<file path="src/rtl/alu_pkg.sv">
// Shared ALU definitions: opcode encodings and datapath widths used by the
// ALU arbiter and anything that talks to the shared 64-bit ALU.
package alu_pkg;
   localparam int ALU_DATA_W = 64;
   localparam int ALU_OP_W   = 3;

   localparam logic [ALU_OP_W-1:0] ALU_ADD  = 3'b000;
   localparam logic [ALU_OP_W-1:0] ALU_SUB  = 3'b001;
   localparam logic [ALU_OP_W-1:0] ALU_AND  = 3'b010;
   localparam logic [ALU_OP_W-1:0] ALU_OR   = 3'b011;
   localparam logic [ALU_OP_W-1:0] ALU_NZ   = 3'b100;
   localparam logic [ALU_OP_W-1:0] ALU_SHL  = 3'b101;
   localparam logic [ALU_OP_W-1:0] ALU_SHR  = 3'b110;
   localparam logic [ALU_OP_W-1:0] ALU_RSVD = 3'b111;
endpackage

</file>
<file path="src/rtl/alu_arbiter_rr_arb2.sv">
// Two-way round-robin grant: a lone requester always wins, a tie goes to the
// requester that was not granted last. No grant while the response slot is busy.
module rr_arb2 (
   input  logic i_valid0,
   input  logic i_valid1,
   input  logic i_slot_free,
   input  logic i_last_id,
   output logic o_grant_valid,
   output logic o_grant_id
);
   logic w_both;

   assign w_both        = i_valid0 & i_valid1;
   assign o_grant_valid = i_slot_free & (i_valid0 | i_valid1);
   assign o_grant_id    = w_both ? ~i_last_id : i_valid1;
endmodule

</file>
<file path="src/rtl/alu_arbiter.sv">
// Shares one combinational ALU between the execute stage (id 0) and the
// address/branch unit (id 1); the result lands in a one-entry response buffer.
module alu_arbiter
   import alu_pkg::*;
#(
   parameter int DATA_W = ALU_DATA_W,
   parameter int OP_W   = ALU_OP_W,
   parameter int PERF_W = 16
) (
   input  logic              clk,
   input  logic              rst_n,
   input  logic              req0_valid,
   input  logic [DATA_W-1:0] req0_a,
   input  logic [DATA_W-1:0] req0_b,
   input  logic [OP_W-1:0]   req0_op,
   output logic              req0_ready,
   input  logic              req1_valid,
   input  logic [DATA_W-1:0] req1_a,
   input  logic [DATA_W-1:0] req1_b,
   input  logic [OP_W-1:0]   req1_op,
   output logic              req1_ready,
   output logic [DATA_W-1:0] alu_a,
   output logic [DATA_W-1:0] alu_b,
   output logic [OP_W-1:0]   alu_op,
   input  logic [DATA_W-1:0] alu_result,
   input  logic              alu_zero,
   output logic              rsp_valid,
   output logic              rsp_id,
   output logic [DATA_W-1:0] rsp_result,
   output logic              rsp_zero,
   output logic              rsp_err,
   input  logic              rsp_ready,
   output logic [PERF_W-1:0] grant_count0,
   output logic [PERF_W-1:0] grant_count1
);
   logic              r_rsp_valid;
   logic              r_rsp_id;
   logic [DATA_W-1:0] r_rsp_result;
   logic              r_rsp_zero;
   logic              r_rsp_err;
   logic              r_last_id;
   logic [PERF_W-1:0] r_cnt0;
   logic [PERF_W-1:0] r_cnt1;

   logic w_slot_free;
   logic w_grant_valid;
   logic w_grant_id;
   logic w_fire;
   logic w_rsvd;

   assign w_slot_free = ~r_rsp_valid | rsp_ready;

   rr_arb2 u_arb (
      .i_valid0      (req0_valid),
      .i_valid1      (req1_valid),
      .i_slot_free   (w_slot_free),
      .i_last_id     (r_last_id),
      .o_grant_valid (w_grant_valid),
      .o_grant_id    (w_grant_id)
   );

   // A grant is only issued for a valid requester, so grant implies fire.
   assign w_fire     = w_grant_valid & rst_n;
   assign req0_ready = w_fire & ~w_grant_id;
   assign req1_ready = w_fire &  w_grant_id;

   always_comb begin
      alu_a  = '0;
      alu_b  = '0;
      alu_op = '0;
      if (w_grant_valid) begin
         alu_a  = w_grant_id ? req1_a  : req0_a;
         alu_b  = w_grant_id ? req1_b  : req0_b;
         alu_op = w_grant_id ? req1_op : req0_op;
      end
   end

   assign w_rsvd = (alu_op == OP_W'(ALU_RSVD));

   always_ff @(posedge clk) begin
      if (!rst_n) begin
         r_rsp_valid  <= 1'b0;
         r_rsp_id     <= 1'b0;
         r_rsp_result <= '0;
         r_rsp_zero   <= 1'b0;
         r_rsp_err    <= 1'b0;
         r_last_id    <= 1'b1;
         r_cnt0       <= '0;
         r_cnt1       <= '0;
      end else if (w_fire) begin
         r_rsp_valid  <= 1'b1;
         r_rsp_id     <= w_grant_id;
         r_rsp_result <= w_rsvd ? '0 : alu_result;
         r_rsp_zero   <= w_rsvd ? 1'b1 : alu_zero;
         r_rsp_err    <= w_rsvd;
         r_last_id    <= w_grant_id;
         if (!w_grant_id && r_cnt0 != '1) r_cnt0 <= r_cnt0 + 1'b1;
         if ( w_grant_id && r_cnt1 != '1) r_cnt1 <= r_cnt1 + 1'b1;
      end else if (rsp_ready) begin
         r_rsp_valid <= 1'b0;
      end
   end

   assign rsp_valid    = r_rsp_valid;
   assign rsp_id       = r_rsp_id;
   assign rsp_result   = r_rsp_result;
   assign rsp_zero     = r_rsp_zero;
   assign rsp_err      = r_rsp_err;
   assign grant_count0 = r_cnt0;
   assign grant_count1 = r_cnt1;
endmodule

</file>
<file path="config.mk">
export PLATFORM = asap7
export DESIGN_NAME = alu_arbiter
export DESIGN_NICKNAME = d
export VERILOG_FILES = /design/src/rtl/alu_pkg.sv /design/src/rtl/alu_arbiter_rr_arb2.sv /design/src/rtl/alu_arbiter.sv
export SDC_FILE = /design/constraint.sdc
export NUM_CORES = 1
export LEC_CHECK = 0
export BUFFER_PORTS_ARGS = -buffer_cell BUFx2_ASAP7_75t_R
export CAP_MARGIN = 20
export CORE_MARGIN = 2
export CORE_UTILIZATION = 37
export CORNER = WC
export DETAILED_ROUTE_END_ITERATION = 8
export GPL_TIMING_DRIVEN = 0
export PLACE_DENSITY = 0.75
export SKIP_CTS_REPAIR_TIMING = 1
export SLEW_MARGIN = 20
export SYNTH_ARGS = -nofsm -noshare
export SYNTH_HDL_FRONTEND = slang
export SYNTH_SLANG_ARGS = --single-unit
</file>
<file path="constraint.sdc">
# times in ps, capacitances in fF
create_clock -name clk -period 520 [get_ports clk]
set_clock_uncertainty 15 [all_clocks]
set_input_delay 104 -clock clk [delete_from_list [all_inputs] [get_ports clk]]
set_output_delay 104 -clock clk [all_outputs]
set_load 1 [all_outputs]
</file>
After elaboration in Yosys (flattened, before gate mapping)
Index checks and enable logic that the tools add are counted.
{"block": "op_classes", "bitwise_logic": 10, "n_eq_ne": 3, "n_mux": 11, "reduce_logical": 6, "add_sub_neg": 2}
{"cell": "two-way mux 64 bit", "n": 5}
{"cell": "adder 16 x 1 -> 16 bit (second input constant)", "n": 2}
{"cell": "inequality test 16 bit (second input constant)", "n": 2}
{"cell": "two-way mux 3 bit", "n": 2}
{"cell": "bitwise AND 1 bit", "n": 5}
{"cell": "two-way mux 1 bit", "n": 4}
{"cell": "AND reduction 2 bit", "n": 2}
{"cell": "== test 3 bit (second input constant)", "n": 1}
{"cell": "inverter 1 bit", "n": 3}
{"cell": "logical AND 1 bit", "n": 2}
{"cell": "bitwise OR 1 bit", "n": 2}
{"cell": "nonzero test 2 bit", "n": 1}
{"cell": "zero test 1 bit", "n": 1}
{"block": "totals", "register_bits": 101, "input_bits": 332, "word_cells": 40, "output_inout_bits": 233}

Longest topological paths before layout
Gate-level depths: netlist of the first run.
{"block": "depth", "word_depth": 6, "depth_mapped": 9, "depth_no_buf": 6}

Modules after synthesis
Synthesis of the first run repeated with hierarchy kept, for this count alone.
{"block": "unflattened", "hier_cells": 945, "area_unflattened_um2": 100.325}
{"mod": "alu_arbiter", "area_per_inst_um2": 100.048, "n_inst": 1, "seq_area_each_um2": 29.452, "cells_each": 942}
{"mod": "rr_arb2", "area_per_inst_um2": 0.277, "n_inst": 1, "seq_area_each_um2": 0.000, "cells_each": 3}

Worst setup path before layout of the first run
Ideal clock, no wire load.
{"block": "synth_path", "kind": "input to output", "from": "in req0_valid", "to": "out alu_a[0]", "path_stages": 8, "arrival_time_ps": 375.9, "t_required_ps": 401.0, "path_slack_ps": 25.1, "n_path_buf": 3, "path_cell_list": "BUFx6f INVx1 OA21x2 BUFx2 BUFx2 AND2x2 AO21x1 AND2x2"}
{"block": "synth_between", "elab_chain_cells": 4, "elab_cells_between_ends": 6, "cone_classes": "mux (3); bitwise (3)"}
{"item": "from (decl)", "line_no": "alu_arbiter.sv:12", "text": "input logic req0_valid,"}
{"item": "bitwise AND 1 bit", "line_no": "alu_arbiter_rr_arb2.sv:13", "text": "assign w_both = i_valid0 & i_valid1;"}
{"item": "two-way mux 1 bit", "line_no": "alu_arbiter_rr_arb2.sv:15", "text": "assign o_grant_id = w_both ? ~i_last_id : i_valid1;"}
{"item": "two-way mux 64 bit", "line_no": "alu_arbiter.sv:72", "text": "alu_a = w_grant_id ? req1_a : req0_a;"}
{"item": "two-way mux 64 bit (*)", "line_no": "alu_arbiter.sv:71", "text": "if (w_grant_valid) begin"}
{"item": "to (decl)", "line_no": "alu_arbiter.sv:22", "text": "output logic [DATA_W-1:0] alu_a,"}
Every way passes the cells marked *; elsewhere a longest branch is shown, timed or not.

Final worst setup path of the first run
{"block": "layout_path", "from": "reg r_last_id", "to": "out alu_b[51]"}
{"block": "layout_between", "elab_chain_cells": 4}
{"item": "from (decl)", "line_no": "alu_arbiter.sv:41", "text": "logic r_last_id;"}
{"item": "from (signal assigned)", "line_no": "alu_arbiter.sv:96", "text": "r_last_id <= w_grant_id;"}
{"item": "inverter 1 bit", "line_no": "alu_arbiter_rr_arb2.sv:15"}
{"item": "two-way mux 1 bit", "line_no": "alu_arbiter_rr_arb2.sv:15"}
{"item": "two-way mux 64 bit", "line_no": "alu_arbiter.sv:73", "text": "alu_b = w_grant_id ? req1_b : req0_b;"}
{"item": "two-way mux 64 bit", "line_no": "alu_arbiter.sv:71"}
{"item": "to (decl)", "line_no": "alu_arbiter.sv:23", "text": "output logic [DATA_W-1:0] alu_b,"}
Every way passes these cells.

==> results of run 1 <==
## how the worst max path moves through the flow
stage                                 startpoint   endpoint  slack [ps]  cells after the start
after floorplan                       req0_valid   alu_a[0]          25                      8
after global placement                req0_valid  alu_a[30]         -52                      9
after detailed placement              req0_valid  alu_b[58]         -56                      9
after CTS                 r_last_id$_SDFFE_PN1P_  alu_a[30]        -131                      7
after global routing      r_last_id$_SDFFE_PN1P_  alu_a[30]         -78                      7
final                     r_last_id$_SDFFE_PN1P_  alu_b[51]         -60                      7
## critical path: stages, from the launching register on
cell	delay, ps
DFFHQNx1	99
OA21x2	62
BUFx6f	42
BUFx6f	34
AND2x2	30
AO21x1	36
AND2x2	31
BUFx2	30
## sequential cells by signal, indices dropped and copies added, names as in the netlist
signal	cells
rsp_result	64
grant_count1	16
rsp_valid	1
rsp_id	1
grant_count0	16
r_last_id	1
rsp_zero	1
rsp_err	1
## cells in the mapped netlist (all sizes together)
cell,count
AO211,1
AND2,275
OR5,3
AND4,4
NOR3,5
INV,108
XNOR2,14
AO21,135
OR3,12
BUF,140
DFFHQN,101
AO32,65
NAND2,8
OR2,8
AOI211,4
OA211,10
AOI21,4
AND3,15
NOR2,5
OA21,10
OR4,8
OAI21,7
NAND3,1
## logic make-up after synthesis
family                    synth area share
AOI/OAI and AO/OA                    0.235
xor gates and xnor gates            0.0222
buffers and inverters                0.148
DFF                                  0.291
and+or+nand+nor                      0.304
## where the power goes
part / total [mW] / internal, mW / switching [mW]
sequential: 0.195 / 0.192 / 0.00294
combinational: 0.210 / 0.126 / 0.0819
clock: 0.105 / 0.0419 / 0.0634
total: 0.511 / 0.360 / 0.148
## final cells by class
class,count,area (sq um),area share
multi-input cells,594,57.0,0.375
repair buffers,576,42.9,0.283
flip-flops and latches,101,29.5,0.194
plain buffers,139,12.1,0.0798
inverters,108,4.78,0.0315
well taps,120,3.50,0.0231
clock buffers,11,1.33,0.00874
clock inverters,5,0.685,0.00452
## metrics by stage
step	hold WS (ps)	std cells	cell area [sq um]	total power, mW
final	38.5	1654	152	0.511
after global routing	30.8	1654	152	0.528
after CTS	37.1	1641	148	0.502
after detailed placement	69.4	1625	146	0.403
after global placement	68.5	1625	146	0.401
after floorplan	65.3	943	101	0.316
## routing by layer
metal	GRT usage	wire length [um]	vias up
M1	-	-	4202
M2	0.200	1260	5100
M3	0.190	1650	1012
M4	0.114	911	355
M5	0.107	670	0
M6	0	0	0
M7	0	0	-
==> results by group, run 1 <==
Outcome
  • Status: finished, violations left
  • Failing checks: negative setup slack

Placed design
  • Post-place setup slack: -56.3 ps
  • Port Buffers: 562
  • Detailed placement HPWL: 3970 um
  • GPL Wtd Cong: 0.620

Layout
  • Final Util: 0.569
  • Commonest non-fill, non-tap cell in the layout: BUFx2
  • Syn-to-layout area delta: 49.8%
  • Share of layout cells above drive strength 1: 0.687
  • Fillers: 1,483
  • Nets: 1,861
  • Ant. Diodes: 0
  • Most frequent cells in the layout: 647 x BUFx2, 275 x AND2x2, 134 x AO21x1

STA
  • RSZ-0062 raised after global routing: yes
  • Hold Fails Final Rpt: 0
  • Period Utilization, post-route: 1.12
  • Final-report setup violation count: 131
  • Worst Tran Pin Value: 128 ps
  • Worst rel slew slack: 0.601
  • Final min period: 580 ps
  • Final TNS setup: -6639 ps
  • Final worst setup slack: -60.0 ps
  • Max Slew Vio Count: 0
  • Fmax: 1.72 GHz

Route
  • Drt pass-1 iters: 4
  • DRC Markers: 0
  • Vias/cell: 6.45
  • Starting DRT DRC Count: 125
  • Post-DRT Antenna Nets: 0
  • Detailed-route via count: 10,700
  • Detailed-route wire length: 4500 um
  • DR WL/cell: 2.72 um

Logic synthesis
  • Cell area after synthesis: 101 sq um
  • Synth top area share: 0.291
  • Synth warnings: 1
  • Synth area leaders: DFFHQNx1 29%, AND2x2 24%, AO21x1 12%
  • Post-Syn Nets: 1,275
  • Post-synth top area cell: DFFHQNx1
  • Yosys reg bits: 101
  • Avg Cell Area, Syn: 0.107 sq um
  • Count of cell types in the netlist: 26
  • Share of the yosys chip area belonging to registers: 0.291
  • Synthesized instance count: 943

Clocking
  • Clock-pin slew on the worst setup and hold paths: 49 ps
  • TritonCTS Buffers: 9
  • CTS tree: done
  • H-tree Lvls: 3
  • Skew-Pair Late Insertion Delay: 98 ps
  • Bufs on Longest Clock Path: 2
  • Clk Tree Root Cell: BUFx4
  • Clock tree sinks: 101

Global route
  • All-Layer GR Usage: 0.121
  • Vias in the first global route: 9,870
  • First-pass GRT wire length: 6300 um
  • Remaining Overflow, GRT: 0
  • Largest net degree at the start of global routing: 18

Pwr
  • Worst VDD drop: 1.49 mV
  • Cell Pwr Density: 3360 nW/um^2
  • Leak: 2150 nW

Worst setup path
  • Crit end category: output pin
  • R2r endpoint: rsp_result[16]$_SDFFE_PN0P_
  • Reg2reg setup slack: 15 ps
  • Startpoint Class: flip-flop
  • Worst Path Arrival: 461 ps
  • Max FO, Critical Path: 10
  • CP required: 401 ps
  • Setup CP Type: flip-flop to output pin
  • Reg2Reg Depth: 10
  • R2R Path Start: r_last_id$_SDFFE_PN1P_

Floorplan
  • Area of the die: 422 sq um
  • # IOs: 565
  • Initial Util: 0.380
  • Die Y: 20.5 um
  • Number of placement rows: 60
  • Die X-Extent: 20.5 um
  • Core box area: 267 sq um

Worst hold path
  • Hold EP: rsp_result[58]$_SDFFE_PN0P_
  • Hold path depth: 3
  • Hold Startpoint: alu_result[58]
  • HP Class: input port to flip-flop

Run
  • Max_cap viols: 0
(Power assumes the default switching activity.)
==> run 2, diff against run 1 <==
CORE_AREA = 0.8 0.8 18.5 18.7   (was unset)
CORE_MARGIN = unset   (was 2)
CORE_UTILIZATION = unset   (was 37)
DIE_AREA = 0 0 19.3 19.5   (was unset)
PLACE_DENSITY = 0.68   (was 0.75)
SETUP_SLACK_MARGIN = 15.0   (was unset)
==> results by group, run 2 (synthesis gave the netlist of run 1 again) <==
Outcome
  • Status: finished, violations left (unchanged)
  • Failing checks: negative setup slack (unchanged)

STA
  • Final worst setup slack: -66.1 ps (was -60.0 ps)
  • Worst Tran Pin Value: 132 ps (was 128 ps)
  • RSZ-0062 raised after global routing: yes (unchanged)
  • Final min period: 586 ps (was 580 ps)
  • Period Utilization, post-route: 1.13 (was 1.12)
  • Final-report setup violation count: 130 (was 131)
  • Final TNS setup: -7553 ps (was -6639 ps)
  • Hold Fails Final Rpt: 0 (unchanged)
  • Fmax: 1.71 GHz (was 1.72 GHz)
  • Max Slew Vio Count: 0 (unchanged)
  • Worst rel slew slack: 0.588 (was 0.601)

Layout
  • Non-filler cells, final: 1,661 (was 1,654)
  • Most frequent cells in the layout: 632 x BUFx2, 269 x AND2x2, 134 x AO21x1 (was 647 x BUFx2, 275 x AND2x2, 134 x AO21x1)
  • Final Util: 0.486 (was 0.569)
  • Max reg flops: 64 (unchanged)
  • Syn-to-layout area delta: 50.8% (was 49.8%)
  • Share of layout cells above drive strength 1: 0.686 (was 0.687)
  • Commonest non-fill, non-tap cell in the layout: BUFx2 (unchanged)
  • Nets: 1,856 (was 1,861)
  • Finished layout cell area: 153 sq um (was 152 sq um)
  • Ant. Diodes: 0 (unchanged)

Placed design
  • GPL Wtd Cong: 0.669 (was 0.620)
  • Port Buffers: 562 (unchanged)
  • Area after DPL: 146 sq um (about the same)
  • Placed insts: 1,637 (was 1,625)
  • Detailed placement HPWL: 3390 um (was 3970 um)

Clocking
  • Skew-Pair Late Insertion Delay: 96 ps (was 98 ps)
  • Clock-pin slew on the worst setup and hold paths: 44 ps (was 49 ps)
  • Clk Tree Root Cell: BUFx4 (unchanged)
  • CTS tree: done (unchanged)
  • TritonCTS Buffers: 9 (unchanged)
  • H-tree Lvls: 3 (unchanged)
  • Clock tree sinks: 101 (unchanged)
  • Bufs on Longest Clock Path: 2 (unchanged)

Pwr
  • Worst VDD drop: 1.47 mV (was 1.49 mV)
  • Cell Pwr Density: 3360 nW/um^2 (about the same)
  • Leak: 2190 nW (was 2150 nW)
  • Power Total: 0.514 mW (was 0.511 mW)

Worst setup path
  • CP required: 401 ps (about the same)
  • Crit end category: output pin (unchanged)
  • R2R Path Start: r_last_id$_SDFFE_PN1P_ (unchanged)
  • Max stage delay cell, worst path: DFFHQNx1 (unchanged)
  • Critical path cell sequence: OA21x2, BUFx6f, BUFx12f, AO21x1, OA211x2, BUFx3, BUFx6f (was OA21x2, BUFx6f, BUFx6f, AND2x2, AO21x1, AND2x2, BUFx2)
  • Setup CP Type: flip-flop to output pin (unchanged)
  • Startpoint Class: flip-flop (unchanged)
  • Max incr delay on CP: 107 ps (was 99 ps)
  • Worst Path Arrival: 467 ps (was 461 ps)
  • CP startpoint: r_last_id$_SDFFE_PN1P_ (unchanged)
  • Worst path most repeated cell: BUFx6f
  • Max FO, Critical Path: 10 (unchanged)

Global route
  • Remaining Overflow, GRT: 0 (unchanged)
  • M4 Use GR: 0.0803 (was 0.114)
  • All-Layer GR Usage: 0.119 (was 0.121)
  • Most used routing layer: M2 (unchanged)
  • GRT M3 Usage: 0.211 (was 0.190)
  • Largest net degree at the start of global routing: 17 (was 18)
  • Vias in the first global route: 10,200 (was 9,870)
  • First-pass GRT wire length: 5550 um (was 6300 um)
  • M2 GRT Util: 0.227 (was 0.200)

Floorplan
  • Area of the die: 376 sq um (was 422 sq um)
  • Number of placement rows: 66 (was 60)
  • Die Y: 19.5 um (was 20.5 um)
  • Initial Util: 0.322 (was 0.380)
  • # IOs: 565 (unchanged)
  • Core box area: 315 sq um (was 267 sq um)
  • Die X-Extent: 19.3 um (was 20.5 um)

Run
  • Max_cap viols: 0 (unchanged)

Worst hold path
  • Hold Startpoint: alu_result[38] (was alu_result[58])
  • HP Class: input port to flip-flop (unchanged)

Route
  • Detailed-route via count: 10,600 (was 10,700)
  • Post-DRT Antenna Nets: 0 (unchanged)
  • DR WL/cell: 2.36 um (was 2.72 um)
  • Starting DRT DRC Count: 135 (was 125)
  • Drt pass-1 iters: 4 (unchanged)
  • DRC Markers: 0 (unchanged)
  • Vias/cell: 6.39 (was 6.45)
  • Detailed-route wire length: 3920 um (was 4500 um)
==> run 2: cell count changes in the layout (fill, tap and decap cells not counted), sizes merged <==
cell	change
INV	-1
CKINVDC	-1
BUF	-3
==> run 2: final cells by class <==
class / instances / area, sq um
Fill cell: 1759 / 162
Multi-Input combinational cell: 594 / 57.3
Timing Repair Buffer: 574 / 42.9
Sequential cell: 101 / 29.5
Buffer: 136 / 12.7
Inverter: 108 / 4.80
Tap cell: 132 / 3.85
Clock buffer: 13 / 1.56
Clock inverter: 3 / 0.292
==> run 2: worst max-delay path: cells and delay by family, from the launching register on <==
family          cells  cell delay (ps)
compound gates      3              143
buf+inv             4              119
flops               1              107
==> run 2: final timing paths <==
| kind | slack, ps | cells after the start | to |
|---|---|---|---|
| setup / recovery | -66 | 7 | alu_op[1] |
| hold / removal | 18 | 2 | rsp_result[38]$_SDFFE_PN0P_ |
| setup reg to reg | 34 | 10 | rsp_result[30]$_SDFFE_PN0P_ |
| hold reg to reg | 68 | 1 | grant_count0[15]$_SDFFE_PN0P_ |
==> run 2: metal layers <==
metal  vias to the layer above  routed length (um)
M3                         970                1550
M1                        4192                   -
M2                        5092                1240
M6                           4                   0
M5                           8                 419
M7                           -                   1
M4                         355                 710
==> run 2: power by group <==
part	switching (mW)	leakage (nW)	internal, mW	total [mW]
clock network	0.0608	32.1	0.0454	0.106
logic	0.0818	1880	0.129	0.212
registers	0.00302	273	0.192	0.195
==> run 2: metrics by stage <==
stage                     setup slack, ps  hold WS, ps
final                               -66.1         18.3
after global routing                -86.1         11.8
after CTS                            -143         37.0
after detailed placement            -55.3         69.0
after global placement              -58.3         68.7
after floorplan                      25.1         65.3
==> run 3, diff against run 2 <==
GPL_TIMING_DRIVEN = unset   (was 0)
==> results by group, run 3 (synthesis gave the netlist of run 1 again) <==
STA
  • Max Slew Vio Count: 0 (unchanged)
  • Period Utilization, post-route: 1.10 (was 1.13)
  • Worst rel slew slack: 0.339 (was 0.588)
  • Worst Tran Pin Value: 212 ps (was 132 ps)
  • Hold Fails Final Rpt: 0 (unchanged)
  • Final TNS setup: -4957 ps (was -7553 ps)
  • Final worst setup slack: -49.9 ps (was -66.1 ps)
  • Final min period: 570 ps (was 586 ps)
  • Fmax: 1.75 GHz (was 1.71 GHz)
  • RSZ-0062 raised after global routing: yes (unchanged)
  • Final-report setup violation count: 131 (was 130)

Layout
  • Commonest non-fill, non-tap cell in the layout: BUFx2 (unchanged)
  • Ant. Diodes: 0 (unchanged)
  • Syn-to-layout area delta: 39.9% (was 50.8%)
  • Max reg flops: 64 (unchanged)
  • Nets: 1,748 (was 1,856)
  • Finished layout cell area: 142 sq um (was 153 sq um)
  • Most frequent cells in the layout: 582 x BUFx2, 275 x AND2x2, 134 x AO21x1 (was 632 x BUFx2, 269 x AND2x2, 134 x AO21x1)
  • Non-filler cells, final: 1,552 (was 1,661)
  • Share of layout cells above drive strength 1: 0.660 (was 0.686)

Worst setup path
  • CP required: 401 ps (about the same)
  • Startpoint Class: flip-flop (unchanged)
  • Worst path most repeated cell: AND2x2 (was BUFx6f)
  • Setup CP Type: flip-flop to output pin (unchanged)
  • Max incr delay on CP: 95 ps (was 107 ps)
  • Max FO, Critical Path: 31 (was 10)
  • Crit end category: output pin (unchanged)
  • Critical path cell sequence: OA21x2, BUFx6f, AND2x2, AO21x1, AND2x2, BUFx2 (was OA21x2, BUFx6f, BUFx12f, AO21x1, OA211x2, BUFx3, BUFx6f)
  • Max stage delay cell, worst path: DFFHQNx1 (unchanged)
  • Worst Path Arrival: 451 ps (was 467 ps)
  • Reg2Reg Depth: 8 (was 10)

Route
  • Vias/cell: 6.58 (was 6.39)
  • WL M4: 705 um (was 710 um)
  • Detailed-route via count: 10,200 (was 10,600)
  • Starting DRT DRC Count: 271 (was 135)
  • Drt pass-1 iters: 4 (unchanged)
  • DR WL/cell: 2.41 um (was 2.36 um)
  • M3 routed WL: 1410 um (was 1550 um)
  • Post-DRT Antenna Nets: 0 (unchanged)
  • M2 wire length: 1160 um (was 1240 um)
  • DRC Markers: 0 (unchanged)
  • Detailed-route wire length: 3730 um (was 3920 um)

Clocking
  • TritonCTS Buffers: 9 (unchanged)
  • Clock tree sinks: 101 (unchanged)
  • Clk Tree Root Cell: BUFx4 (unchanged)
  • Skew-Pair Late Insertion Delay: 98 ps (was 96 ps)
  • Clock-pin slew on the worst setup and hold paths: 42 ps (was 44 ps)
  • CTS tree: done (unchanged)
  • Bufs on Longest Clock Path: 2 (unchanged)
  • H-tree Lvls: 3 (unchanged)

Floorplan
  • Number of placement rows: 66 (unchanged)
  • Die X-Extent: 19.3 um (unchanged)
  • # IOs: 565 (unchanged)
  • Area of the die: 376 sq um (unchanged)
  • Die Y: 19.5 um (unchanged)
  • Core box area: 315 sq um (unchanged)
  • Initial Util: 0.322 (unchanged)

Pwr
  • Power Total: 0.482 mW (was 0.514 mW)
  • Worst VDD drop: 0.995 mV (was 1.47 mV)
  • Cell Pwr Density: 3400 nW/um^2 (was 3360 nW/um^2)
  • Leak: 1940 nW (was 2190 nW)

Outcome
  • Failing checks: negative setup slack (unchanged)
  • Status: finished, violations left (unchanged)

Worst hold path
  • HP Class: input port to flip-flop (unchanged)
  • Hold path depth: 2 (unchanged)

Placed design
  • Placed insts: 1,534 (was 1,637)
  • GPL Wtd Cong: 0.687 (was 0.669)
  • Detailed placement HPWL: 3130 um (was 3390 um)
  • Port Buffers: 564 (was 562)
  • Post-place setup slack: 8.04 ps (was -55.3 ps)
  • Area after DPL: 140 sq um (was 146 sq um)

Global route
  • Remaining Overflow, GRT: 0 (unchanged)
  • Largest net degree at the start of global routing: 96 (was 17)
  • All-Layer GR Usage: 0.114 (was 0.119)
  • First-pass GRT wire length: 5320 um (was 5550 um)
  • Vias in the first global route: 9,753 (was 10,200)

Run
  • Max_cap viols: 0 (unchanged)
[run 3: cell types whose count changed in the layout (fill, tap and decap cells not counted), sizes merged]
| cell | change |
|---|---|
| BUF | -106 |
| INV | -3 |
[run 3: path summary, 6_finish.rpt]
path | start | endpoint | slack [ps]
setup / recovery | r_last_id$_SDFFE_PN1P_ | alu_a[33] | -50
hold / removal | alu_result[22] | rsp_result[22]$_SDFFE_PN0P_ | 15
setup reg to reg | r_last_id$_SDFFE_PN1P_ | rsp_result[60]$_SDFFE_PN0P_ | 59
hold reg to reg | grant_count1[15]$_SDFFE_PN0P_ | grant_count1[15]$_SDFFE_PN0P_ | 68
[run 3: cell type report]
cell class,count,area [sq um]
Sequential cell,101,29.5
Inverter,108,4.74
Clock buffer,15,1.66
Multi-Input combinational cell,594,56.8
Fill cell,1729,173
Timing Repair Buffer,602,45.2
Tap cell,132,3.85
[run 3: routing by layer]
layer	global-route usage	up-vias	part of all wire
M1	-	3976	-
M2	0.218	4870	0.31
M3	0.188	996	0.38
M4	0.0831	359	0.19
M5	0.0832	10	0.12
M6	0	2	0.00054
M7	0	-	0
[run 3: where the power goes]
part           switching (mW)  internal [mW]
clock                  0.0558         0.0441
combinational          0.0751          0.110
sequential            0.00296          0.192
[run 3: critical path: cells and delay by family (launching register included)]
family	cells	cell delay [ps]
AOI/OAI and AO/OA	2	96
DFF	1	95
and+or+nand+nor	2	75
buffers and inverters	2	76
[run 3: stage by stage]
step,util,hold WS [ps]
final,0.451,15.4
after global routing,0.451,7.08
after CTS,0.450,11.7
after detailed placement,0.444,68.8
after global placement,0.444,68.9
after floorplan,-,65.3
